File: src/rtl/mealy_pattern_gen.sv
// mealy_pattern_gen: latches a parallel pattern and shifts it out MSB-first for repeat_cnt+1 passes, then pulses done.
module mealy_pattern_gen #(
    parameter int WIDTH = 8,
    parameter int CNT_W = 4
) (
    input  logic             clk,
    input  logic             rst,
    input  logic             start,
    input  logic             abort,
    input  logic [WIDTH-1:0] pattern,
    input  logic [CNT_W-1:0] repeat_cnt,
    output logic             x,
    output logic             valid,
    output logic             busy,
    output logic             done
);
    localparam int BW = $clog2(WIDTH);
    localparam logic [BW-1:0] LAST = BW'(WIDTH - 1);
    typedef enum logic [1:0] {IDLE, SHIFT, DONE} state_t;
    state_t state, state_n;
    logic [WIDTH-1:0] shreg, shreg_n, pat_hold, pat_n;
    logic [BW-1:0] bit_cnt, cnt_n;
    logic [CNT_W-1:0] rep_left, rep_n;
    logic x_n, valid_n, busy_n, done_n;
    always_ff @(posedge clk or negedge rst) begin
        if (!rst) begin
            state    <= IDLE;
            shreg    <= '0;
            pat_hold <= '0;
            bit_cnt  <= '0;
            rep_left <= '0;
            x        <= 1'b0;
            valid    <= 1'b0;
            busy     <= 1'b0;
            done     <= 1'b0;
        end else begin
            state    <= state_n;
            shreg    <= shreg_n;
            pat_hold <= pat_n;
            bit_cnt  <= cnt_n;
            rep_left <= rep_n;
            x        <= x_n;
            valid    <= valid_n;
            busy     <= busy_n;
            done     <= done_n;
        end
    end
    // Outputs default to idle; each branch only raises what it drives.
    always_comb begin
        state_n = state;
        shreg_n = shreg;
        pat_n   = pat_hold;
        cnt_n   = bit_cnt;
        rep_n   = rep_left;
        x_n     = 1'b0;
        valid_n = 1'b0;
        busy_n  = 1'b0;
        done_n  = 1'b0;
        case (state)
            IDLE: begin
                if (start) begin
                    state_n = SHIFT;
                    pat_n   = pattern;
                    shreg_n = pattern;
                    rep_n   = repeat_cnt;
                    cnt_n   = '0;
                    x_n     = pattern[WIDTH-1];
                    valid_n = 1'b1;
                    busy_n  = 1'b1;
                end
            end
            SHIFT: begin
                if (abort) begin
                    state_n = IDLE;
                end else if (bit_cnt != LAST) begin
                    shreg_n = shreg << 1;
                    x_n     = shreg[WIDTH-2];
                    cnt_n   = bit_cnt + 1'b1;
                    valid_n = 1'b1;
                    busy_n  = 1'b1;
                end else if (rep_left != '0) begin
                    shreg_n = pat_hold;
                    x_n     = pat_hold[WIDTH-1];
                    cnt_n   = '0;
                    rep_n   = rep_left - 1'b1;
                    valid_n = 1'b1;
                    busy_n  = 1'b1;
                end else begin
                    state_n = DONE;
                    busy_n  = 1'b1;
                    done_n  = 1'b1;
                end
            end
            default: state_n = IDLE;
        endcase
    end
endmodule
File: config.mk
export PLATFORM = ihp-sg13g2
export DESIGN_NAME = mealy_pattern_gen
export DESIGN_NICKNAME = d
export VERILOG_FILES = /design/src/rtl/mealy_pattern_gen.sv
export SDC_FILE = /design/constraint.sdc
export NUM_CORES = 1
export LEC_CHECK = 0
export BUFFER_PORTS_ARGS = -buffer_cell sg13g2_buf_2
export CAP_MARGIN = 40
export CORE_MARGIN = 20
export CORE_UTILIZATION = 50
export CTS_BUF_LIST = sg13g2_buf_2
export DETAILED_ROUTE_END_ITERATION = 12
export GPL_ROUTABILITY_DRIVEN = 0
export PLACE_DENSITY = 0.73
export REMOVE_ABC_BUFFERS = 1
export SLEW_MARGIN = 20
export SYNTH_ARGS = -nofsm -noshare
export SYNTH_HDL_FRONTEND = slang
export SYNTH_SLANG_ARGS = --single-unit
export TNS_END_PERCENT = 10
File: constraint.sdc
create_clock -name clk -period 1.6 [get_ports clk]
set_clock_uncertainty 0.1 [all_clocks]
set_input_delay 0 -clock clk [delete_from_list [all_inputs] [get_ports clk]]
set_output_delay 0 -clock clk [all_outputs]
set_load 0.01 [all_outputs]
==> results of run 1 <==
## synth_stat cells (all sizes together)
master / count / area share (%)
dfrbpq: 28 / 56
mux2: 17 / 13
inv: 14 / 3.1
a21oi: 13 / 5.1
nand2: 10 / 3.1
a22oi: 8 / 3.6
nand2b: 7 / 2.8
o21ai: 7 / 2.6
buf: 6 / 2.2
nand3: 6 / 2.2
nor2: 6 / 1.8
and3: 2 / 1.0
a21o: 1 / 0.52
a221oi: 1 / 0.59
and2: 1 / 0.37
nand4: 1 / 0.45
nor2b: 1 / 0.37
nor3: 1 / 0.37
nor4: 1 / 0.89
## power by group
part | total, mW | switching (mW) | internal (mW)
sequential | 1.30 | 0.0974 | 1.20
combinational | 0.380 | 0.167 | 0.212
clock | 0.198 | 0.135 | 0.0631
total | 1.88 | 0.400 | 1.48
## per-layer routing
layer | track usage, % | vias up | routed length (um)
Metal1 | - | 575 | -
Metal4 | 0 | 0 | 70
Metal5 | 0 | - | 0
Metal3 | 8.18 | 19 | 1840
Metal2 | 12.8 | 497 | 2330
## state kept, by name, summed over array words and instances, names as in the netlist
| name | flops |
|---|---|
| shreg | 7 |
| rep_left | 4 |
| pat_hold | 8 |
| valid | 1 |
| busy | 1 |
| x | 1 |
| state | 2 |
| done | 1 |
| bit_cnt | 3 |
## worst register-to-register path, stage by stage, from the launching register on
cell           delay [ns]
dfrbpq_1             0.26
nor2b_2              0.18
buf_1                0.16
nand4_1              0.13
o21ai_1              0.07
a21oi_1              0.09
dlygate4sd3_1        0.40
## cell type report
class / count / area share (%)
flip-flops and latches: 28 / 46.0
multi-input cells: 83 / 31.6
repair buffers: 50 / 18.3
clock buffers: 5 / 1.52
inverters: 14 / 2.56
## logic make-up after synthesis
group	count (synthesis)	synth area share, %
AND/OR/NAND/NOR	36	13.4
multiplexers	17	12.7
AO/OA/AOI/OAI	30	12.3
buffers and inverters	20	5.35
flip-flops	28	56.2
## worst paths after layout
check | slack, ns | end | depth (start not counted)
min in group asynchronous | 0.27 | shreg[0]$_DFFE_PN0P_ | 2
worst min-delay path | 0.05 | busy$_DFF_PN0_ | 4
worst max register to register | 0.11 | rep_left[3]$_DFFE_PN0P_ | 6
worst max-delay path | 0.11 | rep_left[3]$_DFFE_PN0P_ | 6
worst min register to register | 0.22 | pat_hold[7]$_DFFE_PN0P_ | 2
max in group asynchronous | 0.82 | done$_DFF_PN0_ | 3
## repair_timing
action | 4_1_cts | 5_1_grt
resized for setup | 0 | 2
hold endpoints to repair | 25 | 0
setup buffers | 0 | 2
hold buffers | 16 | 0
setup endpoints to repair | 0 | 1
==> metrics.txt, run 1 <==
Post-Layout Cell Count 180; max-fanout violation count 0; setup TNS 0 ns; area of the core 4470 um^2; Setup Slack @ Placement 0.255 ns; max incr delay on CP 0.40 ns; initial detailed-routing violation count 97; synth warn 1; Min-Delay Startpoint start; DR WL/cell 23.6 um; CTS tree built; WP data arrival 1.49 ns; Crit Reg-Reg Startpoint state[0]$_DFFE_PN0P_; gate family responsible for the most delay along the worst path buffers and inverters; via count of the routed design 1,091; #FFs+latches synth 28; Critical-path top delay cell dlygate4sd3_1; die area 12,100 um^2; number of nets with antenna violations after routing 0; Skew-Pair Late Insertion Delay 0.21 ns; Die W 110 um; Critical Path Sink Type register; dpl cell area 2650 um^2; crit-path cells nor2b_2, buf_1, nand4_1, o21ai_1, a21oi_1, dlygate4sd3_1; vias in the first global route 1,116; power density over the cells 629 nW/um^2; Max VDD drop 3.76 mV; initial core utilization 54.6%; mean area per synthesized cell 18.6 um^2; Worst Max-Slew Pin Slew 0.304 ns; Residual DRC 0; drt via density 6.06; Slew Viols, Final 0; CP Buf/Inv Count 2; most frequent cells in the layout dfrbpq_1, buf_2, mux2_1, dlygate4sd3_1; n_taps 0; CTS H-tree lvls 2; Inserted Diodes 0; share of cells above drive strength 1 17.2%; Worst setup startpoint state[0]$_DFFE_PN0P_; number of fill cells in the layout 229; commonest non-fill, non-tap cell in the layout dfrbpq_1; Core Util, Final 66.7%; Seq/Total Area, Yosys 56.2%; Crit Path Class register to register; post-layout instance area 2980 um^2; final hold vios 0; largest net degree at the start of global routing 9; die height 110 um; crit path time final 1.49 ns; placed cells 157; crit path launch type register; Seq. cell area 1370 um^2; clock slew at reported path FFs 0.07 ns; CTS buffer count 5; clk sinks 28; clk buf depth 2; RSZ-0062 raised after global routing false; Max FO, Critical Path 6; port bufs 19; Detailed Route WL 4240 um; LEAKAGE 112 nW; setup slack after layout 0.110 ns; hold slack final 0.0512 ns; Fmax 671 MHz; total power draw 1.88 mW; first-pass GRT wire length 6770 um; status finished, final reports clean; CTS Root Cell buf_2; num rows 17; HPWL after DPL 3210 um; num ports 20; crit share post-route 93.1%; Post-Synthesis Cells 131; Synth Cell Area 2440 um^2; P&R area growth vs syn 22.1%; combined area of the multi-input logic cells 943 um^2; grt total ovfl 0; Finish-stage setup viols 0; Max Cap Violations 0; HP Class input pin to register; Slew Limit Headroom 87.9%; nets@finish 198; Synth cell types 25; drt pass-1 iters 4; Crit path required time 1.60 ns; initial antenna violation count 0; Tot GR Track Use 5.11%
(Power assumes the default switching activity.)
==> inputs of run 2 (changes only) <==
--- a/config.mk
+++ b/config.mk
@@ -8,13 +8,12 @@
 export BUFFER_PORTS_ARGS = -buffer_cell sg13g2_buf_2
 export CAP_MARGIN = 40
 export CORE_MARGIN = 20
-export CORE_UTILIZATION = 50
+export CORE_UTILIZATION = 43
 export CTS_BUF_LIST = sg13g2_buf_2
 export DETAILED_ROUTE_END_ITERATION = 12
 export GPL_ROUTABILITY_DRIVEN = 0
-export PLACE_DENSITY = 0.73
 export REMOVE_ABC_BUFFERS = 1
-export SLEW_MARGIN = 20
+export SLEW_MARGIN = 40
 export SYNTH_ARGS = -nofsm -noshare
 export SYNTH_HDL_FRONTEND = slang
 export SYNTH_SLANG_ARGS = --single-unit
==> metrics.txt, run 2 (same netlist as run 1, synthesis figures left out) <==
status finished, final reports clean; Residual DRC 0 (unchanged); initial detailed-routing violation count 44 (-55%); number of nets with antenna violations after routing 0 (unchanged); Crit Path Class register to register; HP Class input pin to register; top flop regs pat_hold (8), shreg (7), rep_left (4); Slew Limit Headroom 80.4% (-7.4 points); grt total ovfl 0 (unchanged); die area 13,300 um^2 (+10%); Worst setup startpoint bit_cnt[0]$_DFFE_PN0P_; Critical Path Sink Type register; Max Cap Violations 0 (unchanged); largest net degree at the start of global routing 9 (unchanged); Largest Register pat_hold; LEAKAGE 170 nW (+52%); # hold bufs at CTS 14 (-2); WP data arrival 1.34 ns (-0.15 ns); max-fanout violation count 0 (unchanged); initial antenna violation count 0 (unchanged); CTS tree built; clk sinks 28 (unchanged); Detailed Route WL 3970 um (-6.4%); clock slew at reported path FFs 0.08 ns (about the same); hold slack final 0.0305 ns (-0.0207 ns); HPWL after DPL 3060 um (-4.5%); Finish-stage setup viols 0 (unchanged); drt via density 5.86 (-3.3%); Die W 115 um (+5.0%); Core Util, Final 54.6% (-12 points); Worst Max-Slew Pin Slew 0.490 ns (+0.186 ns); WL Metal3 1780 um (-3.4%); Metal2 WL 2150 um (-8.1%); via count of the routed design 1,037 (-4.9%); Inserted Diodes 0 (unchanged); clk buf depth 2 (unchanged); CTS buffer count 5 (unchanged); most frequent cells in the layout dfrbpq_1, buf_2, mux2_1, inv_1, dlygate4sd3_1; P&R area growth vs syn 20.3%; Max VDD drop 3.52 mV (-6.3%); Crit Reg-Reg Startpoint bit_cnt[0]$_DFFE_PN0P_; port bufs 19 (unchanged); share of cells above drive strength 1 16.9% (-0.27 points); crit share post-route 83.3% (-9.8 points); num ports 20 (unchanged); drt pass-1 iters 4 (unchanged); nets@finish 195 (-1.5%); crit path time final 1.33 ns (-0.157 ns); num rows 19 (+2); setup TNS 0 ns (unchanged); Detail Route Metal4 WL 51 um (-27%); crit path launch type register; Crit path required time 1.61 ns (about the same); Max FO, Critical Path 8 (+2); Min-Delay Startpoint start; n_taps 0 (unchanged); Slew Viols, Final 0 (unchanged); Skew-Pair Late Insertion Delay 0.21 ns (about the same); die height 115 um (+5.0%); Fmax 750 MHz (+12%); Hold Path Cell Cnt 5 (+1); Tot GR Track Use 4.44% (-0.67 points); CTS Root Cell buf_2; vias in the first global route 1,132 (+1.4%); RSZ-0062 raised after global routing false; area of the core 5380 um^2 (+20%); DR WL/cell 22.4 um (-4.8%); commonest non-fill, non-tap cell in the layout dfrbpq_1; final hold vios 0 (unchanged); power density over the cells 632 nW/um^2 (+0.36%); Resize count post-CTS 0 (unchanged); max reg flops 8 (unchanged); first-pass GRT wire length 6660 um (-1.6%); Setup Buffers After CTS 0 (unchanged); reg2reg path depth 5 (-1); initial core utilization 45.4% (-9.2 points); CTS H-tree lvls 2 (unchanged)
==> run 2: cell types whose count changed in the layout (fill, tap and decap cells not counted) <==
cell,change
buf_1,-1
dlygate4sd3_1,-2
nor2b_1,+1
nor2b_2,-1
==> run 2: final cells by class <==
class | instances | area, um^2
clock buffer | 5 | 45.4
inverter | 14 | 76.2
multi-input combinational | 83 | 940
fill | 294 | 2440
sequential | 28 | 1370
timing repair buffer | 47 | 504
==> run 2: final timing paths <==
path                                            to  slack, ns
max                           shreg[6]$_DFFE_PN0P_       0.27
min                        rep_left[3]$_DFFE_PN0P_       0.03
max reg2reg                   shreg[6]$_DFFE_PN0P_       0.27
min reg2reg                pat_hold[7]$_DFFE_PN0P_       0.21
max in group asynchronous  pat_hold[4]$_DFFE_PN0P_       0.67
min in group asynchronous  rep_left[1]$_DFFE_PN0P_       0.28
==> run 2: metrics by stage <==
step	power [mW]	std cells	area, um^2	setup WS, ns
floorplan	1.53	125	2390	0.226
global placement	1.64	158	2660	0.312
detailed placement	1.65	158	2660	0.294
CTS	1.87	177	2940	0.270
global route	1.94	177	2940	0.210
finish	1.86	177	2940	0.267
==> run 2: critical path, stage by stage (launching register included) <==
cell      delay, ns
dfrbpq_1       0.26
and3_1         0.26
nand2_2        0.11
o21ai_1        0.13
buf_1          0.18
mux2_1         0.19
==> run 2: layer usage <==
layer	share of wire (%)	track usage (%)
Metal2	54	11.2
Metal3	45	7.06
Metal4	1.3	0
Metal5	0	0
==> run 2: power breakdown <==
| part | internal, mW | switching (mW) | total [mW] |
|---|---|---|---|
| Sequential | 1.20 | 0.0950 | 1.30 |
| Clock | 0.0630 | 0.137 | 0.201 |
| Combinational | 0.200 | 0.159 | 0.359 |
| Total | 1.46 | 0.391 | 1.86 |
==> inputs of run 3 (changes only) <==
--- a/config.mk
+++ b/config.mk
@@ -5,6 +5,7 @@
 export SDC_FILE = /design/constraint.sdc
 export NUM_CORES = 1
 export LEC_CHECK = 0
+export ABC_AREA = 1
 export BUFFER_PORTS_ARGS = -buffer_cell sg13g2_buf_2
 export CAP_MARGIN = 40
 export CORE_MARGIN = 20
==> constraint.sdc (replaced) <==
create_clock -name clk -period 1.35 [get_ports clk]
set_clock_uncertainty 0.1 [all_clocks]
set_input_delay 0 -clock clk [delete_from_list [all_inputs] [get_ports clk]]
set_output_delay 0 -clock clk [all_outputs]
set_load 0.01 [all_outputs]
==> metrics.txt, run 3 <==
Crit path required time 1.34 ns (-0.27 ns); Max FO, Critical Path 7 (-1); Finish-stage setup viols 0 (unchanged); GR Util Metal2 12.0% (+0.73 points); post-synth top area share 51.5% (-4.7 points); Synth Cell Area 2660 um^2 (+9.1%); area of the core 5910 um^2 (+10%); initial antenna violation count 0 (unchanged); max reg flops 8 (unchanged); HPWL after DPL 3700 um (+21%); number of fill cells in the layout 358 (+22%); gr busiest metal Metal2; Tot GR Track Use 4.86% (+0.42 points); crit-path cells nand2b_1, nor2_2, nor2_2, nor2_2, buf_1, nand2_1, nand2_1; Post-Layout Cell Count 234 (+32%); number of nets with antenna violations after routing 0 (unchanged); Crit Path Class register to register; Synth area leaders dfrbpq_1, nand2_1, nand3_1, inv_1, nor2_1; RSZ-0062 raised after global routing false; CTS Root Cell buf_2; port bufs 19 (unchanged); Skew-Pair Late Insertion Delay 0.21 ns (about the same); LEAKAGE 186 nW (+9.4%); Seq/Total Area, Yosys 51.5% (-4.7 points); drt pass-1 iters 4 (unchanged); Hold Path Cell Cnt 2 (-3); initial detailed-routing violation count 46 (+4.5%); reg2reg path depth 7 (+2); share of cells above drive strength 1 14.5% (-2.4 points); num rows 20 (+1); Residual DRC 0 (unchanged); nets@finish 252 (+29%); crit path launch type register; Sw Pwr 0.490 mW (+25%); Synth cell types 20 (-20%); total power draw 2.15 mW (+16%); hold slack final 0.208 ns (+0.178 ns); via count of the routed design 1,283 (+24%); drt via density 5.48 (-6.4%); commonest non-fill, non-tap cell in the layout nand2_1; Resize count post-CTS 0 (unchanged); most frequent cells in the layout nand2_1, dfrbpq_1, buf_2, nand3_1, buf_1; cell accounting for the most synthesized area dfrbpq_1; post-synthesis simple-gate area fraction 36.4% (+23 points); Gate power share 21.4% (+2.0 points); area share of xor/xnor cells in the synthesized design 0.545% (+0.54 points); n_taps 0 (unchanged); synth warn 1 (unchanged); WL Metal3 2160 um (+21%); dpl cell area 2870 um^2 (+7.8%); setup slack after layout 0.156 ns (-0.111 ns); Slew Limit Headroom 90.5% (+10 points); CTS tree built; Max Cap Violations 0 (unchanged); post-synthesis compound-gate area fraction 4.43% (-7.9 points); WP data arrival 1.18 ns (-0.16 ns); Most Frequent Cell on Critical Path nor2_2; Die W 119 um (+2.9%); Sw Ratio 22.8% (+1.7 points); Post-Synthesis Cells 186 (+42%); clk buf depth 2 (unchanged); internal power 1.66 mW (+13%); Critical Path Sink Type register; top flop regs pat_hold (8), shreg (7), rep_left (4); top_reg_cell synth dfrbpq_1; Max VDD drop 4.09 mV (+16%); max incr delay on CP 0.20 ns (-0.06 ns); clk sinks 28 (unchanged); die height 119 um (+2.9%); Worst Max-Slew Pin Slew 0.237 ns (-0.253 ns); Metal4 usage 0% (unchanged); Flop pwr share 67.8% (-2.0 points); grt total ovfl 0 (unchanged); Largest Register pat_hold; clock slew at reported path FFs 0.08 ns (about the same); max-fanout violation count 0 (unchanged); crit path time final 1.19 ns (-0.139 ns); CTS buffer count 5 (unchanged); Detail Route Metal4 WL 93 um (+82%); Inserted Diodes 0 (unchanged); multiplexer area fraction after synthesis 0.681% (-12 points); die area 14,100 um^2 (+5.9%); Synth top cells by count nand2_1, dfrbpq_1, nand3_1; CTS H-tree lvls 2 (unchanged); Setup Slack @ Placement 0.170 ns (-0.124 ns); main combinational cell family by area after synthesis simple AND/OR/NAND/NOR gates; Metal2 WL 2480 um (+16%); placed cells 214 (+35%); Detailed Route WL 4730 um (+19%); power density over the cells 679 nW/um^2 (+7.5%); vias in the first global route 1,310 (+16%); post-layout instance area 3160 um^2 (+7.6%); setup TNS 0 ns (unchanged); status finished, final reports clean; final hold vios 0 (unchanged); Fmax 838 MHz (+12%); grt Metal3 use 7.98% (+0.92 points); largest net degree at the start of global routing 9 (unchanged); Critical-path top delay cell dfrbpq_1; HP Class register to register; mean area per synthesized cell 14.3 um^2 (-23%); DR WL/cell 20.2 um (-10%); Slew Viols, Final 0 (unchanged); #FFs+latches synth 28 (unchanged); Core Util, Final 53.4% (-1.2 points); count leader, synth nand2_1; num ports 20 (unchanged); crit share post-route 88.4% (+5.1 points); clock power share 10.8% (about the same); P&R area growth vs syn 18.7%; Setup Buffers After CTS 0 (unchanged); initial core utilization 45.0% (-0.38 points); first-pass GRT wire length 7590 um (+14%)
[run 3: final timing paths]
path	from	to	slack (ns)
setup / recovery	state[1]$_DFFE_PN0P_	shreg[3]$_DFFE_PN0P_	0.16
hold / removal	shreg[5]$_DFFE_PN0P_	shreg[5]$_DFFE_PN0P_	0.21
setup reg to reg	state[1]$_DFFE_PN0P_	shreg[3]$_DFFE_PN0P_	0.16
hold reg to reg	shreg[5]$_DFFE_PN0P_	shreg[5]$_DFFE_PN0P_	0.21
max in group asynchronous	rst	pat_hold[6]$_DFFE_PN0P_	0.55
min in group asynchronous	rst	shreg[5]$_DFFE_PN0P_	0.29
[run 3: final cells by class]
class | count | area (um^2) | area share [%]
sequential | 28 | 1370 | 43.4
multi-input combinational | 135 | 1120 | 35.4
timing repair buffer | 51 | 543 | 17.2
inverter | 15 | 81.6 | 2.58
clock buffer | 5 | 45.4 | 1.44
[run 3: metal layers]
| metal | up-vias | part of all wire [%] |
|---|---|---|
| Metal1 | 700 | - |
| Metal2 | 559 | 52 |
| Metal3 | 24 | 46 |
| Metal4 | 0 | 2.0 |
| Metal5 | - | 0 |
[run 3: power groups by stage]
stage	clock (mW)	combinational [mW]	sequential (mW)
final	0.232	0.460	1.46
after global routing	0.275	0.525	1.47
after CTS	0.247	0.464	1.45
after detailed placement	0	0.437	1.48
after global placement	0	0.425	1.47
after floorplan	0	0.305	1.45
[run 3: timing repair]
action	CTS	global route
hold buffers	15	0
hold endpoints to repair	30	0
setup endpoints to repair	0	0
[run 3: critical path, delay by kind of cell, from the launching register on]
kind	cells	cell delay, ns
buf+inv	1	0.15
flops	1	0.20
simple gates	6	0.62
[run 3: cell families (layout without fill, tap and decap cells)]
kind of cell    after synthesis  count (layout)
flops                        28              28
simple gates                120             120
xor+xnor                      1               1
mux                           1               1
buf+inv                      23              71
compound gates               13              13
